===== config.mk =====
export PLATFORM = ihp-sg13g2
export DESIGN_NAME = regfile_wb_arbiter
export DESIGN_NICKNAME = d
export VERILOG_FILES = /design/src/rtl/regfile_wb_arbiter.sv
export SDC_FILE = /design/constraint.sdc
export NUM_CORES = 1
export LEC_CHECK = 0
export ABC_AREA = 0
export BUFFER_PORTS_ARGS = -buffer_cell sg13g2_buf_2
export CAP_MARGIN = 30
export CORE_UTILIZATION = 40
export DETAILED_ROUTE_END_ITERATION = 12
export GPL_ROUTABILITY_DRIVEN = 0
export PLACE_DENSITY = 0.77
export SLEW_MARGIN = 20
export SYNTH_ARGS = -nofsm -noshare
export SYNTH_HDL_FRONTEND = slang
export SYNTH_SLANG_ARGS = --single-unit

===== constraint.sdc =====
create_clock -name clk -period 1.35 [get_ports clk]
set_clock_uncertainty 0.05 [all_clocks]
set_input_delay 0.27 -clock clk [delete_from_list [all_inputs] [get_ports clk]]
set_output_delay 0.27 -clock clk [all_outputs]
set_load 0.02 [all_outputs]

===== src/rtl/regfile_wb_arbiter.sv =====
// -----------------------------------------------------------------------------
// regfile_wb_arbiter
//
// Shares the single register-file write port (data register + predicate bit)
// between NUM_REQ writeback requesters. Requesters are served round-robin with
// a valid/ready handshake, and the winner's payload lands in a one-entry
// registered output stage that drives the regfile writeback interface.
//
// Parameters
//   NUM_REQ      number of requesters (2..4); requester 0 wins the first
//                arbitration after reset
//   DATA_WIDTH   register data width (defaults to the `DATA_WIDTH macro)
//   ADDR_WIDTH   register address width
//
// Ports
//   clk            clock, all state updates on the rising edge
//   n_rst          synchronous active-low reset
//   req_valid      per requester: write pending
//   req_ready      per requester: write accepted this cycle (combinational)
//   req_use_rw     per requester: writes a data register
//   req_rw_addr    per requester destination register, slice i
//   req_data       per requester write data, slice i
//   req_write_ps   per requester: writes the predicate bit
//   req_ps         per requester predicate value, bit i
//   wb_stall       downstream cannot take wb_* this cycle
//   wb_valid       registered writeback valid
//   wb_use_rw      registered: write regs[wb_rw_addr]
//   wb_rw_addr     registered destination address
//   wb_data        registered write data
//   wb_write_ps    registered: write the predicate bit
//   wb_ps          registered predicate value
//   wb_grant_id    index of the requester occupying the output stage
//
// Optional feature (macro RF_WB_BYPASS_EN)
//   byp_valid, byp_addr, byp_data, byp_ps_valid, byp_ps: combinational copy
//   of the granted payload in the transfer cycle so operand reads can see the
//   value one cycle before it reaches the regfile. All zero when no transfer.
// -----------------------------------------------------------------------------
`ifndef DATA_WIDTH
`define DATA_WIDTH 32
`endif

module regfile_wb_arbiter #(
  parameter int NUM_REQ    = 2,
  parameter int DATA_WIDTH = `DATA_WIDTH,
  parameter int ADDR_WIDTH = 4
) (
  input  logic                            clk,
  input  logic                            n_rst,
  input  logic [NUM_REQ-1:0]              req_valid,
  output logic [NUM_REQ-1:0]              req_ready,
  input  logic [NUM_REQ-1:0]              req_use_rw,
  input  logic [NUM_REQ*ADDR_WIDTH-1:0]   req_rw_addr,
  input  logic [NUM_REQ*DATA_WIDTH-1:0]   req_data,
  input  logic [NUM_REQ-1:0]              req_write_ps,
  input  logic [NUM_REQ-1:0]              req_ps,
  input  logic                            wb_stall,
  output logic                            wb_valid,
  output logic                            wb_use_rw,
  output logic [ADDR_WIDTH-1:0]           wb_rw_addr,
  output logic [DATA_WIDTH-1:0]           wb_data,
  output logic                            wb_write_ps,
  output logic                            wb_ps,
  output logic [$clog2(NUM_REQ)-1:0]      wb_grant_id
`ifdef RF_WB_BYPASS_EN
  ,
  output logic                            byp_valid,
  output logic [ADDR_WIDTH-1:0]           byp_addr,
  output logic [DATA_WIDTH-1:0]           byp_data,
  output logic                            byp_ps_valid,
  output logic                            byp_ps
`endif
);

  localparam int IDW = $clog2(NUM_REQ);

  logic [IDW-1:0]        rr_ptr_r;
  logic                  grant_found_s;
  logic [IDW-1:0]        grant_idx_s;
  logic [IDW-1:0]        ptr_next_s;
  logic                  free_s;
  logic                  transfer_s;
  logic                  sel_use_rw_s;
  logic [ADDR_WIDTH-1:0] sel_addr_s;
  logic [DATA_WIDTH-1:0] sel_data_s;
  logic                  sel_write_ps_s;
  logic                  sel_ps_s;

  // Requester index reached by stepping 'offset' places from 'base', wrapping
  // at NUM_REQ (which need not be a power of two).
  function automatic logic [IDW-1:0] rr_index(input logic [IDW-1:0] base, input int offset);
    int sum;
    sum = int'(base) + offset;
    if (sum >= NUM_REQ) begin
      sum = sum - NUM_REQ;
    end else begin
      sum = sum;
    end
    return IDW'(sum);
  endfunction

  // The stage can take a new entry when it is empty or its entry drains now.
  assign free_s     = ~wb_valid | ~wb_stall;
  // Reset gates the handshake so nothing is accepted while n_rst is low.
  assign transfer_s = n_rst & free_s & grant_found_s;

  // Round-robin search: first valid requester at or after the pointer.
  always_comb begin
    grant_found_s = 1'b0;
    grant_idx_s   = {IDW{1'b0}};
    for (int k = 0; k < NUM_REQ; k++) begin
      if (!grant_found_s && req_valid[rr_index(rr_ptr_r, k)]) begin
        grant_found_s = 1'b1;
        grant_idx_s   = rr_index(rr_ptr_r, k);
      end else begin
        grant_found_s = grant_found_s;
      end
    end
  end

  // Pointer moves one past the winner so it has lowest priority next time.
  always_comb begin
    if (grant_idx_s == IDW'(NUM_REQ - 1)) begin
      ptr_next_s = {IDW{1'b0}};
    end else begin
      ptr_next_s = grant_idx_s + IDW'(1);
    end
  end

  // One-hot ready toward the granted requester, only when a transfer happens.
  always_comb begin
    req_ready = {NUM_REQ{1'b0}};
    if (transfer_s) begin
      req_ready[grant_idx_s] = 1'b1;
    end else begin
      req_ready = {NUM_REQ{1'b0}};
    end
  end

  // Payload multiplexer selecting the granted requester's slice.
  always_comb begin
    sel_use_rw_s   = req_use_rw[grant_idx_s];
    sel_addr_s     = req_rw_addr[grant_idx_s*ADDR_WIDTH +: ADDR_WIDTH];
    sel_data_s     = req_data[grant_idx_s*DATA_WIDTH +: DATA_WIDTH];
    sel_write_ps_s = req_write_ps[grant_idx_s];
    sel_ps_s       = req_ps[grant_idx_s];
  end

  // Output stage and round-robin pointer; a stalled entry holds everything.
  always_ff @(posedge clk) begin
    if (!n_rst) begin
      wb_valid    <= 1'b0;
      wb_use_rw   <= 1'b0;
      wb_rw_addr  <= {ADDR_WIDTH{1'b0}};
      wb_data     <= {DATA_WIDTH{1'b0}};
      wb_write_ps <= 1'b0;
      wb_ps       <= 1'b0;
      wb_grant_id <= {IDW{1'b0}};
      rr_ptr_r    <= {IDW{1'b0}};
    end else if (transfer_s) begin
      wb_valid    <= 1'b1;
      wb_use_rw   <= sel_use_rw_s;
      wb_rw_addr  <= sel_addr_s;
      wb_data     <= sel_data_s;
      wb_write_ps <= sel_write_ps_s;
      wb_ps       <= sel_ps_s;
      wb_grant_id <= grant_idx_s;
      rr_ptr_r    <= ptr_next_s;
    end else if (free_s) begin
      // Entry drained with nothing to replace it; payload fields keep value.
      wb_valid    <= 1'b0;
    end else begin
      wb_valid    <= wb_valid;
    end
  end

`ifdef RF_WB_BYPASS_EN
  // Early copy of the accepted payload for operand forwarding.
  always_comb begin
    if (transfer_s) begin
      byp_valid    = sel_use_rw_s;
      byp_addr     = sel_addr_s;
      byp_data     = sel_data_s;
      byp_ps_valid = sel_write_ps_s;
      byp_ps       = sel_ps_s;
    end else begin
      byp_valid    = 1'b0;
      byp_addr     = {ADDR_WIDTH{1'b0}};
      byp_data     = {DATA_WIDTH{1'b0}};
      byp_ps_valid = 1'b0;
      byp_ps       = 1'b0;
    end
  end
`endif

endmodule


; ---- After elaboration in Yosys (flattened, before gate mapping)
; Cells that the tools add are included.
[word_totals]
regBits = 42
latch_bits = 0
mem_bits_rw = 0
mem_bits_ro = 0
out_inout_bits = 43
n_memories = 0
[op_classes]
addsub = 4
n_mul = 0
div_mod_pow = 0
n_lt_le_gt_ge = 6
n_eq_ne = 0
shifts = 2
muxes = 22
n_bitwise = 5
n_reduce_logical = 4
[ops]
columns = operator, n
row1 = 64-bit by 7-bit indexed part select with 32-bit output, 1
row2 = 1-bit 2-to-1 mux, 20
row3 = 8-bit by 4-bit indexed part select with 4-bit output, 1
row4 = 1-bit by 2-bit < comparator with 1-bit output (second input constant), 3
row5 = 1-bit by 1-bit adder with 2-bit output (second input constant), 1
row6 = 1-bit AND, 2
row7 = 1-bit by 2-bit greater-or-equal comparator with 1-bit output (second input constant), 1
row8 = 2-bit greater-or-equal comparator (second input constant), 1
row9 = 1-bit logical AND, 2
row10 = 2-bit 2-to-1 mux, 1
row11 = 1-bit NOT, 2
row12 = 2-bit nonzero test, 1
row13 = 1-bit subtractor (second input constant), 2
row14 = 1-bit adder (second input constant), 1
row15 = 1-bit demux with 1-bit select, 1
row16 = 1-bit greater-or-equal comparator (second input constant), 1
row17 = 1-bit logical NOT, 1
row18 = 1-bit bitwise OR, 1

; ---- Longest topological paths before layout
; Gate-level depths: netlist of the first run.
[logic_depth]
word_depth = 13
depth_mapped = 7
mapped_depth_nobuf = 5

; ---- Least setup slack after synthesis of the first run
; No wires, ideal clock.
[synth_path]
path_type = input port to output port
start = input port n_rst
end = output port req_ready[0]
arrival_time_ns = 0.794
setup_slack_ns = 0.236
stages = 5
n_path_buf = 3
path_cell_list = buf_2 -> and3_1 -> buf_2 -> buf_2 -> and2_1
[synth_via]
elab_chain_len = 3
[synth_rtl]
columns = element, line_no
row1 = "start, declared", 49  ; input logic n_rst,
row2 = 1-bit AND (2 in series), 105  ; assign transfer_s = n_rst & free_s & grant_found_s;
row3 = 2-bit 2-to-1 mux, 133  ; if (transfer_s) begin
row4 = "end, declared", 51  ; output logic [NUM_REQ-1:0] req_ready,
; Every way passes these cells.

; ---- Worst setup path after layout of the first run
[layout_path]
start = register wb_valid
end = output port req_ready[0]
[layout_via]
elab_chain_len = 5
[layout_rtl]
columns = element, line_no
row1 = "start, declared", 58  ; output logic wb_valid,
row2 = "start signal, assigned", 173  ; wb_valid <= wb_valid;
row3 = 1-bit NOT, 103  ; assign free_s = ~wb_valid | ~wb_stall;
row4 = 1-bit bitwise OR, 103
row5 = 1-bit AND (2 in series), 105
row6 = 2-bit 2-to-1 mux, 133
; Every way passes these cells.

==> results of run 1 <==
[state kept, by name, summed over array words and instances, names as in the netlist]
signal and cells:
wb_ps 1, wb_use_rw 1, wb_grant_id 1, wb_rw_addr 4, wb_valid 1, wb_data 32, rr_ptr_r 1, wb_write_ps 1
[logic make-up after synthesis]
logic type	count (synthesis)	synth area share
simple gates	48	0.134
buf+inv	23	0.0967
other cells	1	0.00169
mux	39	0.165
flops	42	0.479
compound gates	43	0.124
[layer usage]
layer / wire length (um) / up-vias
Metal1: - / 1076
Metal2: 5550 / 819
Metal3: 4080 / 14
Metal4: 46 / 0
Metal5: 0 / -
[how the worst max path moves through the flow]
stage                    to  slack, ps
6_report       req_ready[0]        100
5_1_grt        req_ready[0]         10
4_1_cts        req_ready[1]         20
3_5_place_dp     wb_data[0]         50
3_3_place_gp     wb_data[1]         80
2_1_floorplan  req_ready[0]        240
[worst max-delay path, stage by stage, from the launching register on]
cell	delay, ps
dfrbpq_1	190
nand2_1	70
and3_2	180
buf_2	90
and2_1	90
buf_2	90
[placed cells by master, fill, tap and decap left out]
cell      instances
mux2_2            1
buf_4            11
and3_2            1
buf_2           133
nand2_1           2
nand3_1           1
buf_8             3
o21ai_1           2
nand2b_1          1
dfrbpq_1         42
or2_2             1
a21oi_1           2
and2_1            1
and3_1           39
nor2_1            2
tiehi            42
a21o_1           39
mux2_1           38
buf_1            22
inv_1             8
inv_2             1
[metrics by stage]
stage / setup WS [ps] / hold WS [ps]
after floorplan: 236 / 261
after global placement: 84.8 / 236
after detailed placement: 48.0 / 249
after CTS: 18.5 / 213
after global routing: 13.3 / 215
final: 98.6 / 229
[where the power goes]
part           switching (mW)  internal (mW)
Combinational           0.244          0.285
Sequential             0.0350           1.82
Clock                   0.286          0.258
[what timing repair did]
| action | 4_1_cts | 5_1_grt |
|---|---|---|
| gates resized for setup | 0 | 1 |
| setup endpoints to repair | 0 | 1 |
| setup buffers | 0 | 6 |
| hold buffers | 0 | 0 |
[layout make-up]
cell class,instances,share of cell area
Clock buffer,9,0.0224
Clock inverter,6,0.00561
Inverter,3,0.00311
Multi-Input combinational cell,130,0.312
Sequential cell,42,0.353
Tie cell,42,0.0523
Timing Repair Buffer,160,0.252
[synthesized netlist by cell type (all sizes together)]
master / instances
a21o: 39
a21oi: 2
and2: 1
and3: 40
buf: 20
dfrbpq: 42
inv: 3
mux2: 39
nand2: 2
nand2b: 1
nand3: 1
nor2: 2
o21ai: 2
or2: 1
tiehi: 1
==> reports/results.ini, run 1 <==
[timing]
slew_violations = 0
rsz0062_at_grt = false
drv_fanout = 0
min_period_ps = 1250
max_slew_margin = 0.936
tightest_slew_ps = 161
fin_crit_sh = 0.927
fmax_mhz = 799
setup_viol = 0
tns_ps = 0
timing_hold_violations_final = 0

[grt]
grt_use_metal4 = 0
grt_max_degree = 9
grtUsagemetal2 = 0.178
grt-ovfl-total = 0
top_usage_layer = Metal2
grt_usage = 0.0678
antenna_found_initial = 0
first_global_vias = 2154
grt_pass1_wl_mm = 14.4
use_metal3 = 0.102

[cells_and_area]
multiInputGateArea_sq_um = 1820
fin_cells = 392
nNetsFinal = 471
fillerInstances = 589
final_util = 0.553
antennaDiodeCount = 0
final_cell_area_sq_um = 5830
syn2layout_area_growth_pct = 35.6
final-seq-area_sq_um = 2060
drive_above_1_share = 0.385

[floorplanning]
num_rows = 27
initial_core_util = 0.408
io_pins = 126
die_area_sq_um = 19200
die_x_um = 139
tap_cells = 0
core_sq_um = 10500
die_h_um = 139

[detailed_routing]
vias_per_cell = 4.87
dr.first_iter.drc_count = 110
antenna_left = 0
first_pass_iters = 4
detail_route.wl_per_cell_um = 24.7
dr_total_vias = 1909
wl_mm = 9.67
drc = 0

[setup_path]
r2r_cells = 7
crit_fanout = 4
critPathKind = flip-flop to primary output
r2r_end = wb_data[0]
reg2reg_from = wb_valid
worstPathArrival_ps = 930
required_ps = 1030
endpoint_kind = primary output
start_kind = flip-flop
rrSetupSlack_ps = 150
critPathLaunch = wb_valid

[worst_hold_path]
hold_path.startpoint = req_valid[1]
holdPathEnd = wb_valid
holdCritPathClass = input pin to flip-flop
hold-path-cell-count = 3

[clock_network]
clk_path_buf_depth = 2
cts_tree = done
cts_max_level = 3
clock_sinks = 42
cts-root-buf = buf_4
clk_latency_ps = 220
clk_pin_slew_ps = 40
cts_buffers = 9

[logic_synthesis]
synth_seq_area_share = 0.479
ys_ff_latch = 42
ys_types = 21
synth_area_leader_cell = dfrbpq_1
avgSynthCellArea_sq_um = 21.9
ys_warn_count = 1
netlist_top_cells_area = dfrbpq_1 (48%), mux2_1 (16%), and3_1 (12%)
syn_inst = 196
yosysTopAreaCellShare = 0.479
syn-cell-area_sq_um = 4300

[pwr]
leakagePower_nw = 327
p_total_mw = 2.93
peakVddDrop_uv = 3930
p_per_area_nw_per_um2 = 503

[flow_run]
drv_cap = 0

[placed_design]
dp_hpwl_mm = 7.96
dpl.cell_count = 371
io_buffers = 125
dpl_cell_area_sq_um = 5620

[status]
status = complete, no violations

Note: power is estimated with default switching activity, not from simulation.
==> run 2, diff against run 1 <==
--- a/config.mk
+++ b/config.mk
@@ -6,7 +6,7 @@
 export NUM_CORES = 1
 export LEC_CHECK = 0
 export ABC_AREA = 0
-export BUFFER_PORTS_ARGS = -buffer_cell sg13g2_buf_2
+export BUFFER_PORTS_ARGS = -buffer_cell sg13g2_buf_1
 export CAP_MARGIN = 30
 export CORE_UTILIZATION = 40
 export DETAILED_ROUTE_END_ITERATION = 12
==> reports/results.ini, run 2 (synthesis results as in run 1) <==
[status]
status = complete, no violations  ; unchanged

[timing]
tightest_slew_ps = 165  ; was 161 ps
whs_ps = 203  ; was 229 ps
timing_hold_violations_final = 0  ; unchanged
rsz0062_at_grt = false  ; unchanged
max_slew_margin = 0.934  ; was 0.936
fmax_mhz = 806  ; was 799 MHz
min_period_ps = 1240  ; was 1250 ps
setup_viol = 0  ; unchanged
slew_violations = 0  ; unchanged
fin_crit_sh = 0.919  ; was 0.927
drv_fanout = 0  ; unchanged
tns_ps = 0  ; unchanged

[pwr]
peakVddDrop_uv = 6030  ; was 3930 uV
leakagePower_nw = 332  ; was 327 nW
p_per_area_nw_per_um2 = 518  ; was 503 nW/um^2

[floorplanning]
initial_core_util = 0.408  ; unchanged
die_h_um = 139  ; unchanged
die_x_um = 139  ; unchanged
io_pins = 126  ; unchanged
num_rows = 27  ; unchanged
tap_cells = 0  ; unchanged
die_area_sq_um = 19200  ; unchanged
core_sq_um = 10500  ; unchanged

[cells_and_area]
antennaDiodeCount = 0  ; unchanged
final_cell_area_sq_um = 5570  ; was 5830 sq um
final_cell_mix = buf_1 (149), dfrbpq_1 (42), tiehi (42), and3_1 (40), a21o_1 (39)  ; was buf_2 (133), dfrbpq_1 (42), tiehi (42), and3_1 (39), a21o_1 (39)
largest_register_ffs = 32  ; unchanged
final-seq-area_sq_um = 2060  ; unchanged
multiInputGateArea_sq_um = 1820  ; unchanged
fillerInstances = 619  ; was 589
largestRegisters = wb_data x32, wb_rw_addr x4  ; unchanged
syn2layout_area_growth_pct = 29.7  ; was 35.6%
final_common_cell = buf_1  ; was buf_2
nNetsFinal = 468  ; was 471
drive_above_1_share = 0.0514  ; was 0.385
top_register = wb_data  ; unchanged

[clock_network]
cts_max_level = 3  ; unchanged
cts-root-buf = buf_4  ; unchanged
cts_buffers = 9  ; unchanged
clk_latency_ps = 230  ; was 220 ps
ctsHoldBuffers = 0  ; unchanged
clock_sinks = 42  ; unchanged
clk_path_buf_depth = 2  ; unchanged
cts_tree = done  ; unchanged
clk_pin_slew_ps = 50  ; was 40 ps

[detailed_routing]
vias_per_cell = 4.98  ; was 4.87
dr_total_vias = 1936  ; was 1909
dr.first_iter.drc_count = 54  ; was 110
detail_route.wl_per_cell_um = 25.3  ; was 24.7 um
antenna_left = 0  ; unchanged
drc = 0  ; unchanged
first_pass_iters = 4  ; unchanged
wl_mm = 9.86  ; was 9.67 mm

[flow_run]
drv_cap = 0  ; unchanged

[setup_path]
endpoint_kind = primary output  ; unchanged
cp.depth = 5  ; unchanged
crit_fanout = 5  ; was 4
critPathKind = flip-flop to primary output  ; unchanged
worstPathArrival_ps = 920  ; was 930 ps
critPathBufInv = 2  ; unchanged
start_kind = flip-flop  ; unchanged
critPathMaxStageDelay_ps = 180  ; was 190 ps
r2r_cells = 6  ; was 7
crit_slowest_cell = dfrbpq_1  ; unchanged
cpLargestDelayFamily = simple AND/OR/NAND/NOR gates  ; unchanged
required_ps = 1030  ; about the same
cp_cell_sequence = nand2_1 > and3_1 > nand2b_1 > inv_1 > buf_2  ; was nand2_1 > and3_2 > buf_2 > and2_1 > buf_2

[grt]
grt_pass1_wl_mm = 14.8  ; was 14.4 mm
grt_max_degree = 9  ; unchanged
antenna_found_initial = 0  ; unchanged
grt_usage = 0.0706  ; was 0.0678
first_global_vias = 2157  ; was 2154
grt-ovfl-total = 0  ; unchanged

[worst_hold_path]
hold-path-cell-count = 3  ; unchanged
holdCritPathClass = input pin to flip-flop  ; unchanged

[placed_design]
io_buffers = 125  ; unchanged
dpl_cell_area_sq_um = 5380  ; was 5620 sq um
dp_hpwl_mm = 8.28  ; was 7.96 mm

==> run 2: metal layers <==
| layer | track usage | vias up | wire [um] |
|---|---|---|---|
| Metal4 | 0 | 0 | 139 |
| Metal3 | 0.104 | 24 | 4110 |
| Metal5 | 0 | - | 0 |
| Metal2 | 0.189 | 838 | 5600 |
| Metal1 | - | 1074 | - |
==> run 2: tightest hold or removal path: stages <==
cell and delay, ps:
buf_1 50, nand2_1 70, a21oi_1 70
==> run 2: cell type report <==
type,count,area share
inverters,3,0.00326
multi-input cells,130,0.326
tie cells,42,0.0547
repair buffers,157,0.218
flip-flops and latches,42,0.369
clock inverters,6,0.00586
clock buffers,9,0.0234
==> run 2: worst paths after layout <==
check	slack, ps	startpoint	end
setup reg to reg	160	rr_ptr_r	wb_data[3]
hold / removal	200	wb_stall	wb_valid
hold reg to reg	270	wb_grant_id	wb_grant_id
setup / recovery	110	wb_valid	req_ready[1]
==> run 2: stage by stage <==
stage	instances	setup slack, ps	utilization	power [mW]
finish	389	109	0.529	2.89
CTS	386	6.79	0.526	2.91
global route	389	17.7	0.529	3.02
floorplan	237	236	-	2.21
global placement	371	70.1	0.511	2.34
detailed placement	371	9.97	0.511	2.36
==> run 2: what timing repair did <==
item / in CTS / in global routing
gates resized for setup: 0 / 2
setup buffers: 0 / 3
endpoints found under the setup margin: 0 / 2
hold endpoints to repair: 0 / 0
==> run 2: power breakdown <==
group          internal (mW)  total (mW)  switching, mW
Sequential              1.82        1.86         0.0363
Clock                  0.258       0.552          0.294
Combinational          0.234       0.479          0.244
==> run 3, diff against run 2 <==
--- a/config.mk
+++ b/config.mk
@@ -16,3 +16,4 @@
 export SYNTH_ARGS = -nofsm -noshare
 export SYNTH_HDL_FRONTEND = slang
 export SYNTH_SLANG_ARGS = --single-unit
+export TNS_END_PERCENT = 10
==> constraint.sdc (replaced) <==
create_clock -name clk -period 1.35 [get_ports clk]
set_clock_uncertainty 0.05 [all_clocks]
set_input_delay 0.0675 -clock clk [delete_from_list [all_inputs] [get_ports clk]]
set_output_delay 0.0675 -clock clk [all_outputs]
set_load 0.02 [all_outputs]
==> reports/results.ini, run 3 (synthesis results as in run 1) <==
[detailed_routing]
vias_per_cell = 5.00  ; was 4.98
first_pass_iters = 4  ; unchanged
dr_total_vias = 1944  ; was 1936
wl_mm = 9.51  ; was 9.86 mm
antenna_left = 0  ; unchanged
top_layer_used = Metal4  ; unchanged
dr.first_iter.drc_count = 102  ; was 54
detail_route.wl_per_cell_um = 24.5  ; was 25.3 um
wl_metal4_um = 106  ; was 139 um
routed-wl-metal3_mm = 4.08  ; was 4.11 mm
wl_metal2_mm = 5.32  ; was 5.60 mm
drc = 0  ; unchanged

[clock_network]
clk_latency_ps = 220  ; was 230 ps
clk_pin_slew_ps = 40  ; was 50 ps
cts_max_level = 3  ; unchanged
cts-root-buf = buf_4  ; unchanged
cts_buffers = 9  ; unchanged
clk_path_buf_depth = 2  ; unchanged
cts_tree = done  ; unchanged
clock_sinks = 42  ; unchanged

[worst_hold_path]
hold-path-cell-count = 3  ; unchanged
holdCritPathClass = input pin to flip-flop  ; unchanged

[pwr]
peakVddDrop_uv = 5730  ; was 6030 uV
p_total_mw = 2.88  ; was 2.89 mW
leakagePower_nw = 336  ; was 332 nW
p_per_area_nw_per_um2 = 518  ; about the same

[floorplanning]
tap_cells = 0  ; unchanged
die_h_um = 139  ; unchanged
die_x_um = 139  ; unchanged
core_sq_um = 10500  ; unchanged
die_area_sq_um = 19200  ; unchanged
io_pins = 126  ; unchanged
initial_core_util = 0.408  ; unchanged
num_rows = 27  ; unchanged

[cells_and_area]
final_util = 0.528  ; was 0.529
largest_register_ffs = 32  ; unchanged
fillerInstances = 615  ; was 619
top_register = wb_data  ; unchanged
drive_above_1_share = 0.0540  ; was 0.0514
final_cell_mix = buf_1 (147), dfrbpq_1 (42), tiehi (42), and3_1 (40), a21o_1 (39)  ; was buf_1 (149), dfrbpq_1 (42), tiehi (42), and3_1 (40), a21o_1 (39)
antennaDiodeCount = 0  ; unchanged
final_common_cell = buf_1  ; unchanged
largestRegisters = wb_data x32, wb_rw_addr x4  ; unchanged
syn2layout_area_growth_pct = 29.5  ; was 29.7%
nNetsFinal = 468  ; unchanged

[placed_design]
dp_hpwl_mm = 7.92  ; was 8.28 mm
dpl_worst_slack_ps = 180  ; was 9.97 ps
io_buffers = 125  ; unchanged

[setup_path]
crit_fanout = 8  ; was 5
rrSetupSlack_ps = 190  ; was 160 ps
r2r_cells = 6  ; unchanged
endpoint_kind = primary output  ; unchanged
worstPathArrival_ps = 1150  ; was 920 ps
critPathKind = input pin to primary output  ; was flip-flop to primary output
required_ps = 1230  ; was 1030 ps
start_kind = input pin  ; was flip-flop

[grt]
grt_usage = 0.0686  ; was 0.0706
first_global_vias = 2163  ; was 2157
antenna_found_initial = 0  ; unchanged
grt_max_degree = 9  ; unchanged
grt_pass1_wl_mm = 14.5  ; was 14.8 mm
grt-ovfl-total = 0  ; unchanged

[timing]
drv_fanout = 0  ; unchanged
setup_viol = 0  ; unchanged
fmax_mhz = 789  ; was 806 MHz
setup_ws_ps = 83.2  ; was 109 ps
min_period_ps = 1270  ; was 1240 ps
fin_crit_sh = 0.938  ; was 0.919
timing_hold_violations_final = 0  ; unchanged
tightest_slew_ps = 159  ; was 165 ps
rsz0062_at_grt = false  ; unchanged
slew_violations = 0  ; unchanged
whs_ps = 30.0  ; was 203 ps
tns_ps = 0  ; unchanged
max_slew_margin = 0.936  ; was 0.934

[flow_run]
drv_cap = 0  ; unchanged

[status]
status = complete, no violations  ; unchanged

-- run 3: cell count changes in the layout (fill, tap and decap cells not counted), sizes merged --
cell and change:
dlygate4sd3 +1, buf -1
-- run 3: worst max-delay path, cell delays in order --
cell           delay, ps
dlygate4sd3_1        360
buf_1                 70
nand2_1               60
and3_1               140
buf_2                120
buf_2                110
and2_1               100
buf_1                120
-- run 3: power breakdown --
part | switching [mW] | internal (mW) | total (mW)
Clock | 0.294 | 0.258 | 0.552
Sequential | 0.0342 | 1.82 | 1.86
Combinational | 0.240 | 0.232 | 0.472
-- run 3: per-stage QoR --
step / std cells / cell area (sq um)
2_1_floorplan: 237 / 4590
3_3_place_gp: 372 / 5370
3_5_place_dp: 372 / 5370
4_1_cts: 389 / 5560
5_1_grt: 389 / 5560
6_report: 389 / 5560
-- run 3: area by class of cell --
| type | instances | area, sq um | area share |
|---|---|---|---|
| Tie cell | 42 | 305 | 0.0548 |
| Multi-Input combinational cell | 130 | 1820 | 0.326 |
| Timing Repair Buffer | 157 | 1200 | 0.216 |
| Clock inverter | 6 | 32.7 | 0.00587 |
| Sequential cell | 42 | 2060 | 0.370 |
| Clock buffer | 9 | 131 | 0.0235 |
| Inverter | 3 | 18.1 | 0.00326 |
-- run 3: routing by layer --
| metal | GRT usage | up-vias |
|---|---|---|
| Metal2 | 0.180 | 855 |
| Metal1 | - | 1072 |
| Metal4 | 0.000243 | 0 |
| Metal5 | 0 | - |
| Metal3 | 0.104 | 17 |
-- run 3: repair_timing --
item | in CTS | in global routing
endpoints found under the setup margin | 1 | 2
hold buffers | 1 | 0
resized for setup | 0 | 2
hold endpoints to repair | 1 | 0
pin swaps | 1 | 0
setup buffers | 1 | 0
-- run 3: worst paths after layout --
path	endpoint	startpoint
max	req_ready[0]	wb_stall
min	wb_valid	req_valid[1]
max reg2reg	wb_data[0]	rr_ptr_r
min reg2reg	wb_grant_id	wb_grant_id
